===== config.mk =====
export PLATFORM = asap7
export DESIGN_NAME = sseg_square_monitor_flat
export DESIGN_NICKNAME = d
export VERILOG_FILES = /design/src/rtl/sseg_square_monitor_if.sv /design/src/rtl/sseg_square_monitor.sv /design/src/flat_wrapper.sv
export SDC_FILE = /design/constraint.sdc
export NUM_CORES = 1
export LEC_CHECK = 0
export BUFFER_PORTS_ARGS = -buffer_cell BUFx2_ASAP7_75t_R
export CAP_MARGIN = 20
export CORE_MARGIN = 1
export CORE_UTILIZATION = 48
export CORNER = WC
export CTS_CLUSTER_DIAMETER = 20
export DETAILED_ROUTE_END_ITERATION = 8
export GPL_TIMING_DRIVEN = 0
export PLACE_DENSITY = 0.73
export SETUP_SLACK_MARGIN = 30.0
export SLEW_MARGIN = 25
export SYNTH_ARGS = -nofsm -noshare
export SYNTH_HDL_FRONTEND = slang
export SYNTH_SLANG_ARGS = --single-unit

===== constraint.sdc =====
# times in ps, capacitances in fF
create_clock -name clk -period 1010 [get_ports clk]
set_input_delay 0 -clock clk [delete_from_list [all_inputs] [get_ports clk]]
set_output_delay 0 -clock clk [all_outputs]
set_load 3 [all_outputs]

===== src/rtl/sseg_square_monitor_if.sv =====
// Snooped display bus (an/sseg from the square driver) plus the monitor's status outputs.
interface sseg_square_monitor_if;
  logic [3:0] an;
  logic [7:0] sseg;
  logic       frame_valid;
  logic [2:0] pos;
  logic       pos_valid;
  logic [1:0] dir;
  logic       stalled;
  logic       err;
  logic [7:0] err_cnt;

  modport master (output an, sseg,
                  input  frame_valid, pos, pos_valid, dir, stalled, err, err_cnt);
  modport slave  (input  an, sseg,
                  output frame_valid, pos, pos_valid, dir, stalled, err, err_cnt);
endinterface


===== src/rtl/sseg_square_monitor.sv =====
// Rebuilds rotating-square frames from the multiplexed an/sseg bus and reports position/direction/stall/errors.
// Optional: define SSEG_MON_ERR_CNT_EN to enable the saturating err_cnt counter (otherwise err_cnt = 0).
module sseg_square_monitor #(
  parameter int STABLE_CYC   = 4,
  parameter int STALL_FRAMES = 16
) (
  input  logic                  clk,
  input  logic                  reset,
  sseg_square_monitor_if.slave  bus
);
  localparam logic [7:0] UP_SQ      = 8'h9C;
  localparam logic [7:0] LO_SQ      = 8'hA3;
  localparam logic [7:0] BLANK      = 8'hFF;
  localparam logic [7:0] STABLE_LIM = 8'(STABLE_CYC);
  localparam logic [7:0] STALL_LIM  = 8'(STALL_FRAMES);

  typedef enum logic [1:0] {S_SYNC, S_COLLECT, S_EVAL} state_e;

  state_e          state_q, state_d;
  logic [3:0][7:0] slot_q, slot_d;
  logic [3:0]      seen_q, seen_d;
  logic [3:0]      an_prev_q, an_prev_d;
  logic [7:0]      sseg_prev_q, sseg_prev_d;
  logic [7:0]      cnt_q, cnt_d;
  logic            captured_q, captured_d;
  logic [2:0]      pos_q, pos_d;
  logic            pos_valid_q, pos_valid_d;
  logic [1:0]      dir_q, dir_d;
  logic [7:0]      stall_cnt_q, stall_cnt_d;
  logic            stalled_q, stalled_d;
  logic            have_prev_q, have_prev_d;
  logic            frame_valid_q, frame_valid_d;
  logic            err_q, err_d;

  logic       onehot, same, cap;
  logic [1:0] cap_dig;
  logic [2:0] n_sq, new_pos, step;
  logic       all_ok, legal;

  // Stability filter: one capture per an value once it has held unchanged long enough
  always_comb begin
    onehot = 1'b1;
    cap_dig = 2'd0;
    case (bus.an)
      4'b1110: cap_dig = 2'd0;
      4'b1101: cap_dig = 2'd1;
      4'b1011: cap_dig = 2'd2;
      4'b0111: cap_dig = 2'd3;
      default: onehot = 1'b0;
    endcase
    same        = (bus.an == an_prev_q) && (bus.sseg == sseg_prev_q);
    an_prev_d   = bus.an;
    sseg_prev_d = bus.sseg;
    cnt_d       = 8'd0;
    if (onehot && same)
      cnt_d = (cnt_q == STABLE_LIM) ? cnt_q : cnt_q + 8'd1;
    cap        = (cnt_d == STABLE_LIM) && !captured_q;
    captured_d = (!onehot || bus.an != an_prev_q) ? 1'b0 : (captured_q | cap);
  end

  // Frame legality: exactly one square, everything else blank (a lit dp fails both compares)
  always_comb begin
    n_sq    = 3'd0;
    all_ok  = 1'b1;
    new_pos = 3'd0;
    for (int i = 0; i < 4; i++) begin
      if (slot_q[i] == UP_SQ) begin
        n_sq    = n_sq + 3'd1;
        new_pos = 3'(3 - i);
      end else if (slot_q[i] == LO_SQ) begin
        n_sq    = n_sq + 3'd1;
        new_pos = 3'(4 + i);
      end else if (slot_q[i] != BLANK) begin
        all_ok = 1'b0;
      end
    end
    legal = all_ok && (n_sq == 3'd1);
    step  = new_pos - pos_q;
  end

  always_comb begin
    state_d       = state_q;
    slot_d        = slot_q;
    seen_d        = seen_q;
    pos_d         = pos_q;
    pos_valid_d   = pos_valid_q;
    dir_d         = dir_q;
    stall_cnt_d   = stall_cnt_q;
    have_prev_d   = have_prev_q;
    frame_valid_d = 1'b0;
    err_d         = 1'b0;
    case (state_q)
      S_SYNC: begin
        // The resync digit 0 is itself the first slot of the new frame
        if (cap && cap_dig == 2'd0) begin
          slot_d[0] = bus.sseg;
          seen_d    = 4'b0001;
          state_d   = S_COLLECT;
        end
      end
      S_COLLECT: begin
        if (cap) begin
          if (cap_dig == 2'd0 && seen_q != 4'b0000) begin
            err_d   = 1'b1;
            seen_d  = 4'b0000;
            state_d = S_SYNC;
          end else begin
            slot_d[cap_dig] = bus.sseg;
            seen_d[cap_dig] = 1'b1;
            if (seen_d == 4'b1111) state_d = S_EVAL;
          end
        end
      end
      S_EVAL: begin
        frame_valid_d = 1'b1;
        seen_d        = 4'b0000;
        state_d       = S_COLLECT;
        pos_valid_d   = legal;
        if (!legal) begin
          err_d = 1'b1;
        end else begin
          pos_d       = new_pos;
          have_prev_d = 1'b1;
          if (!have_prev_q) begin
            stall_cnt_d = 8'd0;
          end else if (step == 3'd0) begin
            if (stall_cnt_q != STALL_LIM) stall_cnt_d = stall_cnt_q + 8'd1;
          end else begin
            stall_cnt_d = 8'd0;
            if (step == 3'd1)      dir_d = 2'b01;
            else if (step == 3'd7) dir_d = 2'b10;
            else begin
              dir_d = 2'b11;
              err_d = 1'b1;
            end
          end
        end
      end
      default: state_d = S_SYNC;
    endcase
    stalled_d = (stall_cnt_d == STALL_LIM);
  end

  always_ff @(posedge clk) begin
    if (reset) begin
      state_q       <= S_SYNC;
      slot_q        <= {4{BLANK}};
      seen_q        <= 4'b0000;
      an_prev_q     <= 4'hF;
      sseg_prev_q   <= BLANK;
      cnt_q         <= 8'd0;
      captured_q    <= 1'b0;
      pos_q         <= 3'd0;
      pos_valid_q   <= 1'b0;
      dir_q         <= 2'b00;
      stall_cnt_q   <= 8'd0;
      stalled_q     <= 1'b0;
      have_prev_q   <= 1'b0;
      frame_valid_q <= 1'b0;
      err_q         <= 1'b0;
    end else begin
      state_q       <= state_d;
      slot_q        <= slot_d;
      seen_q        <= seen_d;
      an_prev_q     <= an_prev_d;
      sseg_prev_q   <= sseg_prev_d;
      cnt_q         <= cnt_d;
      captured_q    <= captured_d;
      pos_q         <= pos_d;
      pos_valid_q   <= pos_valid_d;
      dir_q         <= dir_d;
      stall_cnt_q   <= stall_cnt_d;
      stalled_q     <= stalled_d;
      have_prev_q   <= have_prev_d;
      frame_valid_q <= frame_valid_d;
      err_q         <= err_d;
    end
  end

`ifdef SSEG_MON_ERR_CNT_EN
  logic [7:0] err_cnt_q, err_cnt_d;
  always_comb begin
    err_cnt_d = err_cnt_q;
    if (err_d && err_cnt_q != 8'hFF) err_cnt_d = err_cnt_q + 8'd1;
  end
  always_ff @(posedge clk) begin
    if (reset) err_cnt_q <= 8'd0;
    else       err_cnt_q <= err_cnt_d;
  end
  assign bus.err_cnt = err_cnt_q;
`else
  assign bus.err_cnt = 8'h00;
`endif

  assign bus.frame_valid = frame_valid_q;
  assign bus.pos         = pos_q;
  assign bus.pos_valid   = pos_valid_q;
  assign bus.dir         = dir_q;
  assign bus.stalled     = stalled_q;
  assign bus.err         = err_q;
endmodule


===== src/flat_wrapper.sv =====
// flat-port wrapper written by rule: the top's interface ports become plain ports
module sseg_square_monitor_flat 
#(
  parameter int STABLE_CYC   = 4,
  parameter int STALL_FRAMES = 16
)
  (clk, reset, bus_an, bus_sseg, bus_frame_valid, bus_pos, bus_pos_valid, bus_dir, bus_stalled, bus_err, bus_err_cnt);
  sseg_square_monitor_if bus_i ();
  input  logic clk;
  input  logic reset;
  input wire logic [$bits(bus_i.an)-1:0] bus_an;
  input wire logic [$bits(bus_i.sseg)-1:0] bus_sseg;
  output wire logic [$bits(bus_i.frame_valid)-1:0] bus_frame_valid;
  output wire logic [$bits(bus_i.pos)-1:0] bus_pos;
  output wire logic [$bits(bus_i.pos_valid)-1:0] bus_pos_valid;
  output wire logic [$bits(bus_i.dir)-1:0] bus_dir;
  output wire logic [$bits(bus_i.stalled)-1:0] bus_stalled;
  output wire logic [$bits(bus_i.err)-1:0] bus_err;
  output wire logic [$bits(bus_i.err_cnt)-1:0] bus_err_cnt;
  assign bus_i.an = bus_an;
  assign bus_i.sseg = bus_sseg;
  assign bus_frame_valid = bus_i.frame_valid;
  assign bus_pos = bus_i.pos;
  assign bus_pos_valid = bus_i.pos_valid;
  assign bus_dir = bus_i.dir;
  assign bus_stalled = bus_i.stalled;
  assign bus_err = bus_i.err;
  assign bus_err_cnt = bus_i.err_cnt;
  sseg_square_monitor #(.STABLE_CYC(STABLE_CYC), .STALL_FRAMES(STALL_FRAMES)) u_core (.clk(clk), .reset(reset), .bus(bus_i));
endmodule

==> results of run 1 <==
layout make-up:
class                           instances  area, um^2  area share
Multi-Input combinational cell        355        37.1       0.501
Sequential cell                        77        22.5       0.303
Timing Repair Buffer                   58        4.23      0.0571
Inverter                               64        2.81      0.0380
Buffer                                 36        2.62      0.0355
Tap cell                               84        2.45      0.0331
Clock buffer                           13        1.75      0.0236
Tie cell                                8       0.350     0.00473
Clock inverter                          3       0.277     0.00374
through the flow:
| stage | instances | worst slack (ps) | util | cell area (um^2) | total power, uW |
|---|---|---|---|---|---|
| after floorplan | 540 | 130 | - | 65.3 | 80.6 |
| after global placement | 646 | 92.1 | 0.527 | 69.4 | 82.6 |
| after detailed placement | 646 | 86.0 | 0.527 | 69.4 | 82.7 |
| after CTS | 688 | 78.5 | 0.557 | 73.3 | 135 |
| after global routing | 698 | 53.6 | 0.562 | 74.0 | 138 |
| final | 698 | 70.5 | 0.562 | 74.0 | 135 |
state kept, by name, summed over array words and instances, names as in the netlist:
signal,count
u_core.an_prev_q,4
u_core.bus.dir,2
u_core.bus.err,1
u_core.bus.frame_valid,1
u_core.bus.pos,3
u_core.bus.pos_valid,1
u_core.bus.stalled,1
u_core.captured_q,1
u_core.cnt_q,8
u_core.have_prev_q,1
u_core.seen_q,4
u_core.slot_q,32
u_core.sseg_prev_q,8
u_core.stall_cnt_q,8
u_core.state_q,2
routing by layer:
layer	routed length, um	track usage	share of wire
M7	0	0	0
M4	83	0.0282	0.070
M3	612	0.174	0.52
M5	20	0.0181	0.017
M2	469	0.181	0.40
M6	0	0	0
power by group:
group | switching (uW) | total [uW] | internal [uW]
clock | 25.9 | 53.0 | 27.0
sequential | 0.237 | 71.3 | 70.8
combinational | 4.46 | 10.4 | 5.17
worst max-delay path, cell delays in order, from the launching register on:
cell and delay, ps:
DFFHQNx1 106, OR2x2 45, OR5x1 91, OA211x2 77, OR2x2 39, AO21x1 43, FAx1 45, XOR2x2 53
INVx1 21, AND3x1 43, OAI21x1 18, OA211x2 64, AO211x2 53, OR5x1 91, NAND3x2 32, OA211x2 44
AND4x2 47
cell families (layout without fill, tap and decap cells):
logic type	count (synthesis)	in the layout	share of synthesized area
other	1	8	0.000673
xor gates and xnor gates	20	20	0.0493
AOI/OAI and AO/OA	110	110	0.190
and+or+nand+nor	224	224	0.328
DFF	77	77	0.345
adders and majority gates	1	1	0.00314
buffers and inverters	100	174	0.0837
timing repair:
action                    4_1_cts  5_1_grt
gates resized for setup         0        0
hold endpoints to repair       24       10
hold buffers                   26       10
worst max-delay path by stage:
stage,startpoint,to,slack [ps],cells past startpoint
6_report,u_core.slot_q[17]$_SDFFE_PP1P_,u_core.bus.stalled$_SDFF_PP0_,71,16
3_3_place_gp,u_core.slot_q[17]$_SDFFE_PP1P_,u_core.bus.stalled$_SDFF_PP0_,92,16
2_1_floorplan,u_core.slot_q[21]$_SDFFE_PP1P_,u_core.bus.stalled$_SDFF_PP0_,130,16
3_5_place_dp,u_core.slot_q[21]$_SDFFE_PP1P_,u_core.bus.stalled$_SDFF_PP0_,86,16
5_1_grt,u_core.slot_q[21]$_SDFFE_PP1P_,u_core.bus.stalled$_SDFF_PP0_,54,16
4_1_cts,u_core.slot_q[21]$_SDFFE_PP1P_,u_core.bus.stalled$_SDFF_PP0_,78,16
synth_stat cells:
cell      count  share of area
NAND3x2       1         0.0045
OA21x2       36          0.057
FAx1          1         0.0031
AND5x1        7          0.013
XOR2x2       16          0.039
AND3x1       24          0.032
AOI211x1      5          0.013
NAND2x1      38          0.051
NAND3x1       3         0.0074
OAI21x1       8          0.014
AO32x1        2         0.0036
AOI22x1       1         0.0022
AND4x1       18          0.028
AO222x2       1         0.0027
OR2x2        28          0.038
OA211x2       9          0.016
AO211x2       3          0.011
AO21x1       29          0.039
OR5x1         6          0.011
OR4x1        10          0.016
TIELOx1       1        0.00067
INVx2         1        0.00090
XNOR2x2       4         0.0099
OAI22x1       1         0.0022
NOR2x1       21          0.028
NOR3x1        6          0.015
AOI21x1      13          0.023
AO31x2        1         0.0036
INVx1        63          0.042
OR4x2         1         0.0018
AND4x2        1         0.0018
BUFx2        36          0.040
AO221x1       1         0.0022
AND2x2       17          0.023
OR3x1        43          0.058
DFFHQNx1     77           0.35
==> out/metrics.yaml, run 1 <==
status:
  status: "completed"
timing:
  setup_viol: 0
  slew_violations: 0
  whs_ps: 6.82
  fin_crit_sh: 0.930
  slew_headroom: 0.632
  worstMarginPinSlew_ps: 118
  finalSetupTns_ps: 0
  rsz0062_at_grt: "no"
  skew_ps: 9.05
  layout_min_cycle_time_ps: 939
  hold_violations: 0
  fmax_ghz: 1.06
power_and_ir_drop:
  peakVddDrop_uv: 1070
  p_per_area_nw_per_um2: 1820
  p_leak_uw: 1.01
floorplanning:
  start_util: 0.494
  num_rows: 42
  fp.dieArea_um2: 186
  fp.dieH_um: 13.6
  pin_count: 31
  die_w_um: 13.6
  core_area_um2: 132
layout:
  fill_cells: 696
  fin_nets: 624
  layout_common_cells: "95 x BUFx2, 77 x DFFHQNx1, 63 x INVx1"
  drive_above_1_share: 0.373
  antennaDiodeCount: 0
  syn_to_final_growth_pct: 13.9
  final_common_cell: "BUFx2"
drt:
  drt-initial-drc-count: 134
  post-route-drc-count: 0
  num_vias: 4700
  dr.pass1.iters: 4
  drt_wl_total_um: 1190
  vias_per_cell: 6.73
  ant_nets: 0
  routedWlPerCell_um: 1.70
setup_path:
  crit_required_ps: 1084
  reg2reg_depth: 16
  crit_path_end_kind: "flip-flop"
  crit_path_max_fanout: 6
  r2r_start: "u_core.slot_q[17]$_SDFFE_PP1P_"
  arrival_ps: 1013
  critPathKind: "flip-flop to flip-flop"
  start_kind: "flip-flop"
  worstReg2RegEnd: "u_core.bus.stalled$_SDFF_PP0_"
  reg2reg_slack_ps: 71
clock_tree:
  path_clk_slew_ps: 39
  cts_setup_buffers: 0
  insertion_delay_ps: 98
  root_buffer: "BUFx4"
  cts_tree: "built"
  cts_max_path_buffers: 2
  h-tree-depth: 3
  clock_sinks: 77
  cts_made_buffers: 9
global_route:
  grt_use_total: 0.0829
  grt_pass1_wl_um: 1960
  grt_pass1_vias: 4350
  grt_max_degree: 14
  overflow: 0
logic_synthesis:
  synth.avg_cell_area_um2: 0.122
  syn_inst: 533
  synthDistinctLibCells: 36
  yosysSeqAreaShare: 0.345
  ys_ff_latch: 77
  syn-cell-area_um2: 65.0
  yosys_warnings: 1
hold_path:
  hold_start: "bus_an[1]"
  worst_hold_path.endpoint: "u_core.an_prev_q[1]$_SDFF_PP1_"
  min_path_cells: 4
  hold_path_class: "input port to flip-flop"
place:
  hpwl_um: 894
  gp_congestion: 0.563
  port_buffers: 22
run:
  drv_cap: 0
Note: power is estimated with default switching activity, not from simulation.
==> run 2: changes to the inputs <==
- PLACE_DENSITY: 0.73 -> 0.71
==> run 2 against run 1 <==
Net effect:
- maximum frequency grew 0.99%
- die area unchanged
- worst setup slack improved by 9.2 ps
- core utilization fell by 0.44 points
- sequential share of layout area up 0.24 points
- via count is 1.2% lower
- sequential cell count unchanged
==> out/metrics.yaml, run 2 (same netlist as run 1, synthesis figures left out) <==
setup_path:
  cp_slowest_stage_delay_ps: 104  # was 106 ps
  crit_start: "u_core.slot_q[17]$_SDFFE_PP1P_"  # unchanged
  crit_family: "simple AND/OR/NAND/NOR gates"  # unchanged
  r2r_start: "u_core.slot_q[17]$_SDFFE_PP1P_"  # unchanged
  reg2reg_depth: 16  # unchanged
  path_cells: "OR2x2 > OR5x1 > OA211x2 > OR2x2 > AO21x1 > FAx1 > XOR2x2 > INVx1 > AND3x1 > OAI21x1 > OA211x2 > AO211x2 > OR5x1 > NAND3x2 > OA211x2 > AND4x2"  # unchanged
  crit_required_ps: 1082  # was 1084 ps
  crit_path_max_fanout: 6  # unchanged
  crit_path_end_kind: "flip-flop"  # unchanged
  critPathKind: "flip-flop to flip-flop"  # unchanged
  cp.depth: 16  # unchanged
  reg2reg_slack_ps: 80  # was 71 ps
  cp_common_cell: "OA211x2"  # unchanged
  start_kind: "flip-flop"  # unchanged
  worstReg2RegEnd: "u_core.bus.stalled$_SDFF_PP0_"  # unchanged
  crit_path_top_delay_cell: "DFFHQNx1"  # unchanged
  critPathBufInv: 1  # unchanged
  arrival_ps: 1002  # was 1013 ps
power_and_ir_drop:
  p_switching_uw: 28.7  # was 30.6 uW
  p_per_area_nw_per_um2: 1800  # was 1820 nW/um^2
  peakVddDrop_uv: 852  # was 1070 uV
  p_int_uw: 103  # about the same
  p_leak_uw: 0.999  # was 1.01 uW
  p_clk_frac: 0.385  # was 0.393
  switching_share: 0.217  # was 0.227
  power.share.sequential: 0.540  # was 0.530
  pwr-share-comb: 0.075  # was 0.077
timing:
  setup_viol: 0  # unchanged
  slew_headroom: 0.635  # was 0.632
  layout_min_cycle_time_ps: 930  # was 939 ps
  fmax_ghz: 1.07  # was 1.06 GHz
  fin_crit_sh: 0.921  # was 0.930
  hold_violations: 0  # unchanged
  skew_ps: 6.40  # was 9.05 ps
  finalSetupTns_ps: 0  # unchanged
  rsz0062_at_grt: "no"  # unchanged
  slew_violations: 0  # unchanged
  whs_ps: 5.51  # was 6.82 ps
  worstMarginPinSlew_ps: 117  # was 118 ps
floorplanning:
  pin_count: 31  # unchanged
  die_w_um: 13.6  # unchanged
  start_util: 0.494  # unchanged
  fp.dieArea_um2: 186  # unchanged
  num_rows: 42  # unchanged
  fp.dieH_um: 13.6  # unchanged
  core_area_um2: 132  # unchanged
drt:
  ant_nets: 0  # unchanged
  vias_per_cell: 6.72  # was 6.73
  dr_wl_m3_um: 590  # was 612 um
  highest_layer: "M5"  # unchanged
  post-route-drc-count: 0  # unchanged
  drt-initial-drc-count: 121  # was 134
  dr.pass1.iters: 3  # was 4
  drt_wl_total_um: 1170  # was 1190 um
  wl_m4_um: 80  # was 83 um
  routedWlPerCell_um: 1.70  # about the same
  num_vias: 4645  # was 4700
  drt-m2-wl_um: 475  # was 469 um
layout:
  syn_to_final_growth_pct: 13.0  # was 13.9%
  largest_register: "u_core.slot_q"  # unchanged
  fin_nets: 617  # was 624
  largest_reg_flops: 32  # unchanged
  antennaDiodeCount: 0  # unchanged
  drive_above_1_share: 0.366  # was 0.373
  utilization: 0.558  # was 0.562
  layout_common_cells: "87 x BUFx2, 77 x DFFHQNx1, 63 x INVx1"  # was 95 x BUFx2, 77 x DFFHQNx1, 63 x INVx1
  final_area_um2: 73.4  # was 74.0 um^2
  finalNonFillerCells: 691  # was 698
  final_common_cell: "BUFx2"  # unchanged
clock_tree:
  cts_max_path_buffers: 2  # unchanged
  clock_sinks: 77  # unchanged
  cts_setup_buffers: 0  # unchanged
  cts_tree: "built"  # unchanged
  hold_buffers: 25  # was 26
  root_buffer: "BUFx4"  # unchanged
  cts_resized: 0  # unchanged
  insertion_delay_ps: 94  # was 98 ps
  cts_made_buffers: 9  # unchanged
  path_clk_slew_ps: 35  # was 39 ps
  h-tree-depth: 3  # unchanged
place:
  dp_cells: 646  # unchanged
  place_area_um2: 69.4  # unchanged
  gp_congestion: 0.562  # was 0.563
  port_buffers: 22  # unchanged
  hpwl_um: 889  # was 894 um
global_route:
  grt_pass1_vias: 4259  # was 4350
  grt_max_degree: 13  # was 14
  grt_use_total: 0.0816  # was 0.0829
  grt_pass1_wl_um: 1920  # was 1960 um
  overflow: 0  # unchanged
run:
  drv_cap: 0  # unchanged
hold_path:
  worst_hold_path.endpoint: "u_core.stall_cnt_q[4]$_SDFF_PP0_"  # was u_core.an_prev_q[1]$_SDFF_PP1_
  hold_path_class: "input port to flip-flop"  # unchanged
  hold_start: "reset"  # was bus_an[1]
  min_path_cells: 4  # unchanged
status:
  status: "completed"  # unchanged
==> run 2: worst reg2reg max path: stages, from the launching register on <==
cell and delay, ps:
DFFHQNx1 104, OR2x2 46, OR5x1 90, OA211x2 77
OR2x2 39, AO21x1 44, FAx1 45, XOR2x2 53
INVx1 21, AND3x1 44, OAI21x1 18, OA211x2 63
AO211x2 53, OR5x1 90, NAND3x2 32, OA211x2 44
AND4x2 47
==> run 2: layout make-up <==
cell class	instances	area, um^2
fillers	708	58.2
multi-input cells	355	37.1
flip-flops and latches	77	22.5
repair buffers	51	3.72
inverters	64	2.81
plain buffers	36	2.62
well taps	84	2.45
clock buffers	15	1.88
tie cells	8	0.350
clock inverters	1	0.0729
==> run 2: power by group through the flow <==
stage	Sequential, uW	Combinational, uW	Clock (uW)
finish	71.4	9.98	50.9
global route	71.4	10.5	53.7
CTS	71.4	9.79	51.7
detailed placement	74.2	8.53	0
global placement	74.2	8.45	0
floorplan	74.2	6.45	0
==> run 2: how the worst max path moves through the flow <==
stage                                    end  slack, ps
6_report       u_core.bus.stalled$_SDFF_PP0_         80
2_1_floorplan  u_core.bus.stalled$_SDFF_PP0_        130
5_1_grt        u_core.bus.stalled$_SDFF_PP0_         61
3_3_place_gp   u_core.bus.stalled$_SDFF_PP0_         88
3_5_place_dp   u_core.bus.stalled$_SDFF_PP0_         86
4_1_cts        u_core.bus.stalled$_SDFF_PP0_         83
==> run 2: per-stage QoR <==
| step | setup WS (ps) | power, uW |
|---|---|---|
| 2_1_floorplan | 130 | 80.6 |
| 3_3_place_gp | 87.5 | 82.7 |
| 3_5_place_dp | 86.2 | 82.7 |
| 4_1_cts | 83.1 | 133 |
| 5_1_grt | 61.2 | 136 |
| 6_report | 79.8 | 132 |
==> run 2: routing by layer <==
layer  track usage  vias up
M7               0        -
M6               0        0
M5          0.0245        0
M4          0.0265       31
M3           0.165      187
M2           0.181     2484
M1               -     1943
==> run 3: changes to the inputs <==
- CELL_PAD_IN_SITES_DETAIL_PLACEMENT: not set -> 0
- CELL_PAD_IN_SITES_GLOBAL_PLACEMENT: not set -> 1
- PLACE_DENSITY: 0.71 -> 0.85
==> run 3 against run 2 <==
Net effect:
- register-to-register slack better by 2 ps
- via count up 1.0%
- die area unchanged
- hold slack better by 0.63 ps
- clock-buffer cell count down 4
- clock skew up 1.1 ps
- critical endpoint unchanged
- design area up 0.54%
- sequential power about the same
- wire length up 3.7%
==> out/metrics.yaml, run 3 (same netlist as run 1, synthesis figures left out) <==
place:
  port_buffers: 22  # unchanged
  hpwl_um: 891  # was 889 um
  gp_congestion: 0.549  # was 0.562
  place_area_um2: 69.4  # unchanged
  dp_cells: 646  # unchanged
drt:
  vias_per_cell: 6.78  # was 6.72
  dr.pass1.iters: 3  # unchanged
  drt-initial-drc-count: 157  # was 121
  num_vias: 4693  # was 4645
  post-route-drc-count: 0  # unchanged
  routedWlPerCell_um: 1.76  # was 1.70 um
  ant_nets: 0  # unchanged
  drt_wl_total_um: 1220  # was 1170 um
floorplanning:
  core_area_um2: 132  # unchanged
  start_util: 0.494  # unchanged
  fp.dieArea_um2: 186  # unchanged
  die_w_um: 13.6  # unchanged
  pin_count: 31  # unchanged
  fp.dieH_um: 13.6  # unchanged
  num_rows: 42  # unchanged
setup_path:
  worstReg2RegEnd: "u_core.bus.stalled$_SDFF_PP0_"  # unchanged
  r2r_start: "u_core.slot_q[17]$_SDFFE_PP1P_"  # unchanged
  critPathKind: "flip-flop to flip-flop"  # unchanged
  arrival_ps: 1004  # was 1002 ps
  reg2reg_slack_ps: 81  # was 80 ps
  reg2reg_depth: 16  # unchanged
  crit_path_max_fanout: 6  # unchanged
  crit_path_end_kind: "flip-flop"  # unchanged
  crit_required_ps: 1085  # was 1082 ps
  start_kind: "flip-flop"  # unchanged
timing:
  slew_violations: 0  # unchanged
  layout_min_cycle_time_ps: 929  # was 930 ps
  fmax_ghz: 1.08  # was 1.07 GHz
  setup_viol: 0  # unchanged
  whs_ps: 6.15  # was 5.51 ps
  fin_crit_sh: 0.919  # was 0.921
  slew_headroom: 0.622  # was 0.635
  worstMarginPinSlew_ps: 121  # was 117 ps
  finalSetupTns_ps: 0  # unchanged
  skew_ps: 7.46  # was 6.40 ps
  hold_violations: 0  # unchanged
  rsz0062_at_grt: "no"  # unchanged
clock_tree:
  hold_buffers: 28  # was 25
  cts_max_path_buffers: 2  # unchanged
  root_buffer: "BUFx4"  # unchanged
  cts_made_buffers: 9  # unchanged
  clock_sinks: 77  # unchanged
  cts_resized: 0  # unchanged
  path_clk_slew_ps: 41  # was 35 ps
  h-tree-depth: 3  # unchanged
  cts_tree: "built"  # unchanged
  cts_setup_buffers: 0  # unchanged
  insertion_delay_ps: 98  # was 94 ps
hold_path:
  hold_start: "bus_an[1]"  # was reset
  min_path_cells: 4  # unchanged
  hold_path_class: "input port to flip-flop"  # unchanged
  worst_hold_path.endpoint: "u_core.an_prev_q[1]$_SDFF_PP1_"  # was u_core.stall_cnt_q[4]$_SDFF_PP0_
layout:
  final_area_um2: 73.8  # was 73.4 um^2
  fill_cells: 648  # was 708
  largest_register: "u_core.slot_q"  # unchanged
  layout_common_cells: "88 x BUFx2, 77 x DFFHQNx1, 63 x INVx1"  # was 87 x BUFx2, 77 x DFFHQNx1, 63 x INVx1
  final_common_cell: "BUFx2"  # unchanged
  antennaDiodeCount: 0  # unchanged
  largest_reg_flops: 32  # unchanged
  drive_above_1_share: 0.367  # was 0.366
  fin_nets: 618  # was 617
  syn_to_final_growth_pct: 13.6  # was 13.0%
  finalNonFillerCells: 692  # was 691
power_and_ir_drop:
  p_per_area_nw_per_um2: 1830  # was 1800 nW/um^2
  p_leak_uw: 1.00  # was 0.999 uW
  peakVddDrop_uv: 1230  # was 852 uV
  power_uw: 135  # was 132 uW
global_route:
  overflow: 0  # unchanged
  grt_pass1_vias: 4385  # was 4259
  grt_pass1_wl_um: 2000  # was 1920 um
  grt_use_total: 0.0857  # was 0.0816
  grt_max_degree: 16  # was 13
run:
  drv_cap: 0  # unchanged
status:
  status: "completed"  # unchanged
==> run 3: cell count changes in the layout (fill, tap and decap cells not counted), sizes merged <==
cell / change
BUF: -3
CKINVDC: +1
INV: +3
==> run 3: power breakdown <==
part           switching (uW)  internal [uW]  leakage (uW)  total [uW]
clock network            28.9           24.8        0.0371        53.7
registers               0.234           70.8         0.229        71.2
logic                    4.48           4.95         0.736        10.2
==> run 3: per-stage QoR <==
step | utilization | setup slack, ps
after floorplan | - | 130
after global placement | 0.527 | 90.9
after detailed placement | 0.527 | 92.0
after CTS | 0.560 | 84.2
after global routing | 0.561 | 59.4
final | 0.561 | 81.4
==> run 3: worst max-delay path, stage by stage, from the launching register on <==
cell      delay, ps
DFFHQNx1        106
OR2x2            45
OR5x1            90
OA211x2          76
OR2x2            39
AO21x1           42
FAx1             43
XOR2x2           53
INVx1            21
AND3x1           43
OAI21x1          17
OA211x2          63
AO211x2          53
OR5x1            90
NAND3x2          32
OA211x2          44
AND4x2           47
==> run 3: final cells by class <==
class / count / area (um^2) / area share
well taps: 84 / 2.45 / 0.0332
tie cells: 8 / 0.350 / 0.00474
multi-input cells: 355 / 37.1 / 0.502
plain buffers: 36 / 2.62 / 0.0355
clock inverters: 5 / 0.802 / 0.0109
inverters: 64 / 2.81 / 0.0381
repair buffers: 52 / 3.79 / 0.0513
flip-flops and latches: 77 / 22.5 / 0.304
clock buffers: 11 / 1.47 / 0.0199
==> run 3: routing by layer <==
layer	vias to the layer above	GRT usage	wire, um
M1	1945	-	-
M2	2547	0.186	484
M3	174	0.179	627
M4	27	0.0306	82
M5	0	0.0199	21
M6	0	0	0
M7	-	0	0
==> run 3: worst max path at each step <==
| stage | from | end | slack [ps] | cells past startpoint |
|---|---|---|---|---|
| 4_1_cts | u_core.slot_q[17]$_SDFFE_PP1P_ | u_core.bus.stalled$_SDFF_PP0_ | 84 | 16 |
| 3_3_place_gp | u_core.slot_q[17]$_SDFFE_PP1P_ | u_core.bus.stalled$_SDFF_PP0_ | 91 | 16 |
| 2_1_floorplan | u_core.slot_q[21]$_SDFFE_PP1P_ | u_core.bus.stalled$_SDFF_PP0_ | 130 | 16 |
| 3_5_place_dp | u_core.slot_q[17]$_SDFFE_PP1P_ | u_core.bus.stalled$_SDFF_PP0_ | 92 | 16 |
| 6_report | u_core.slot_q[17]$_SDFFE_PP1P_ | u_core.bus.stalled$_SDFF_PP0_ | 81 | 16 |
| 5_1_grt | u_core.slot_q[17]$_SDFFE_PP1P_ | u_core.bus.stalled$_SDFF_PP0_ | 59 | 16 |
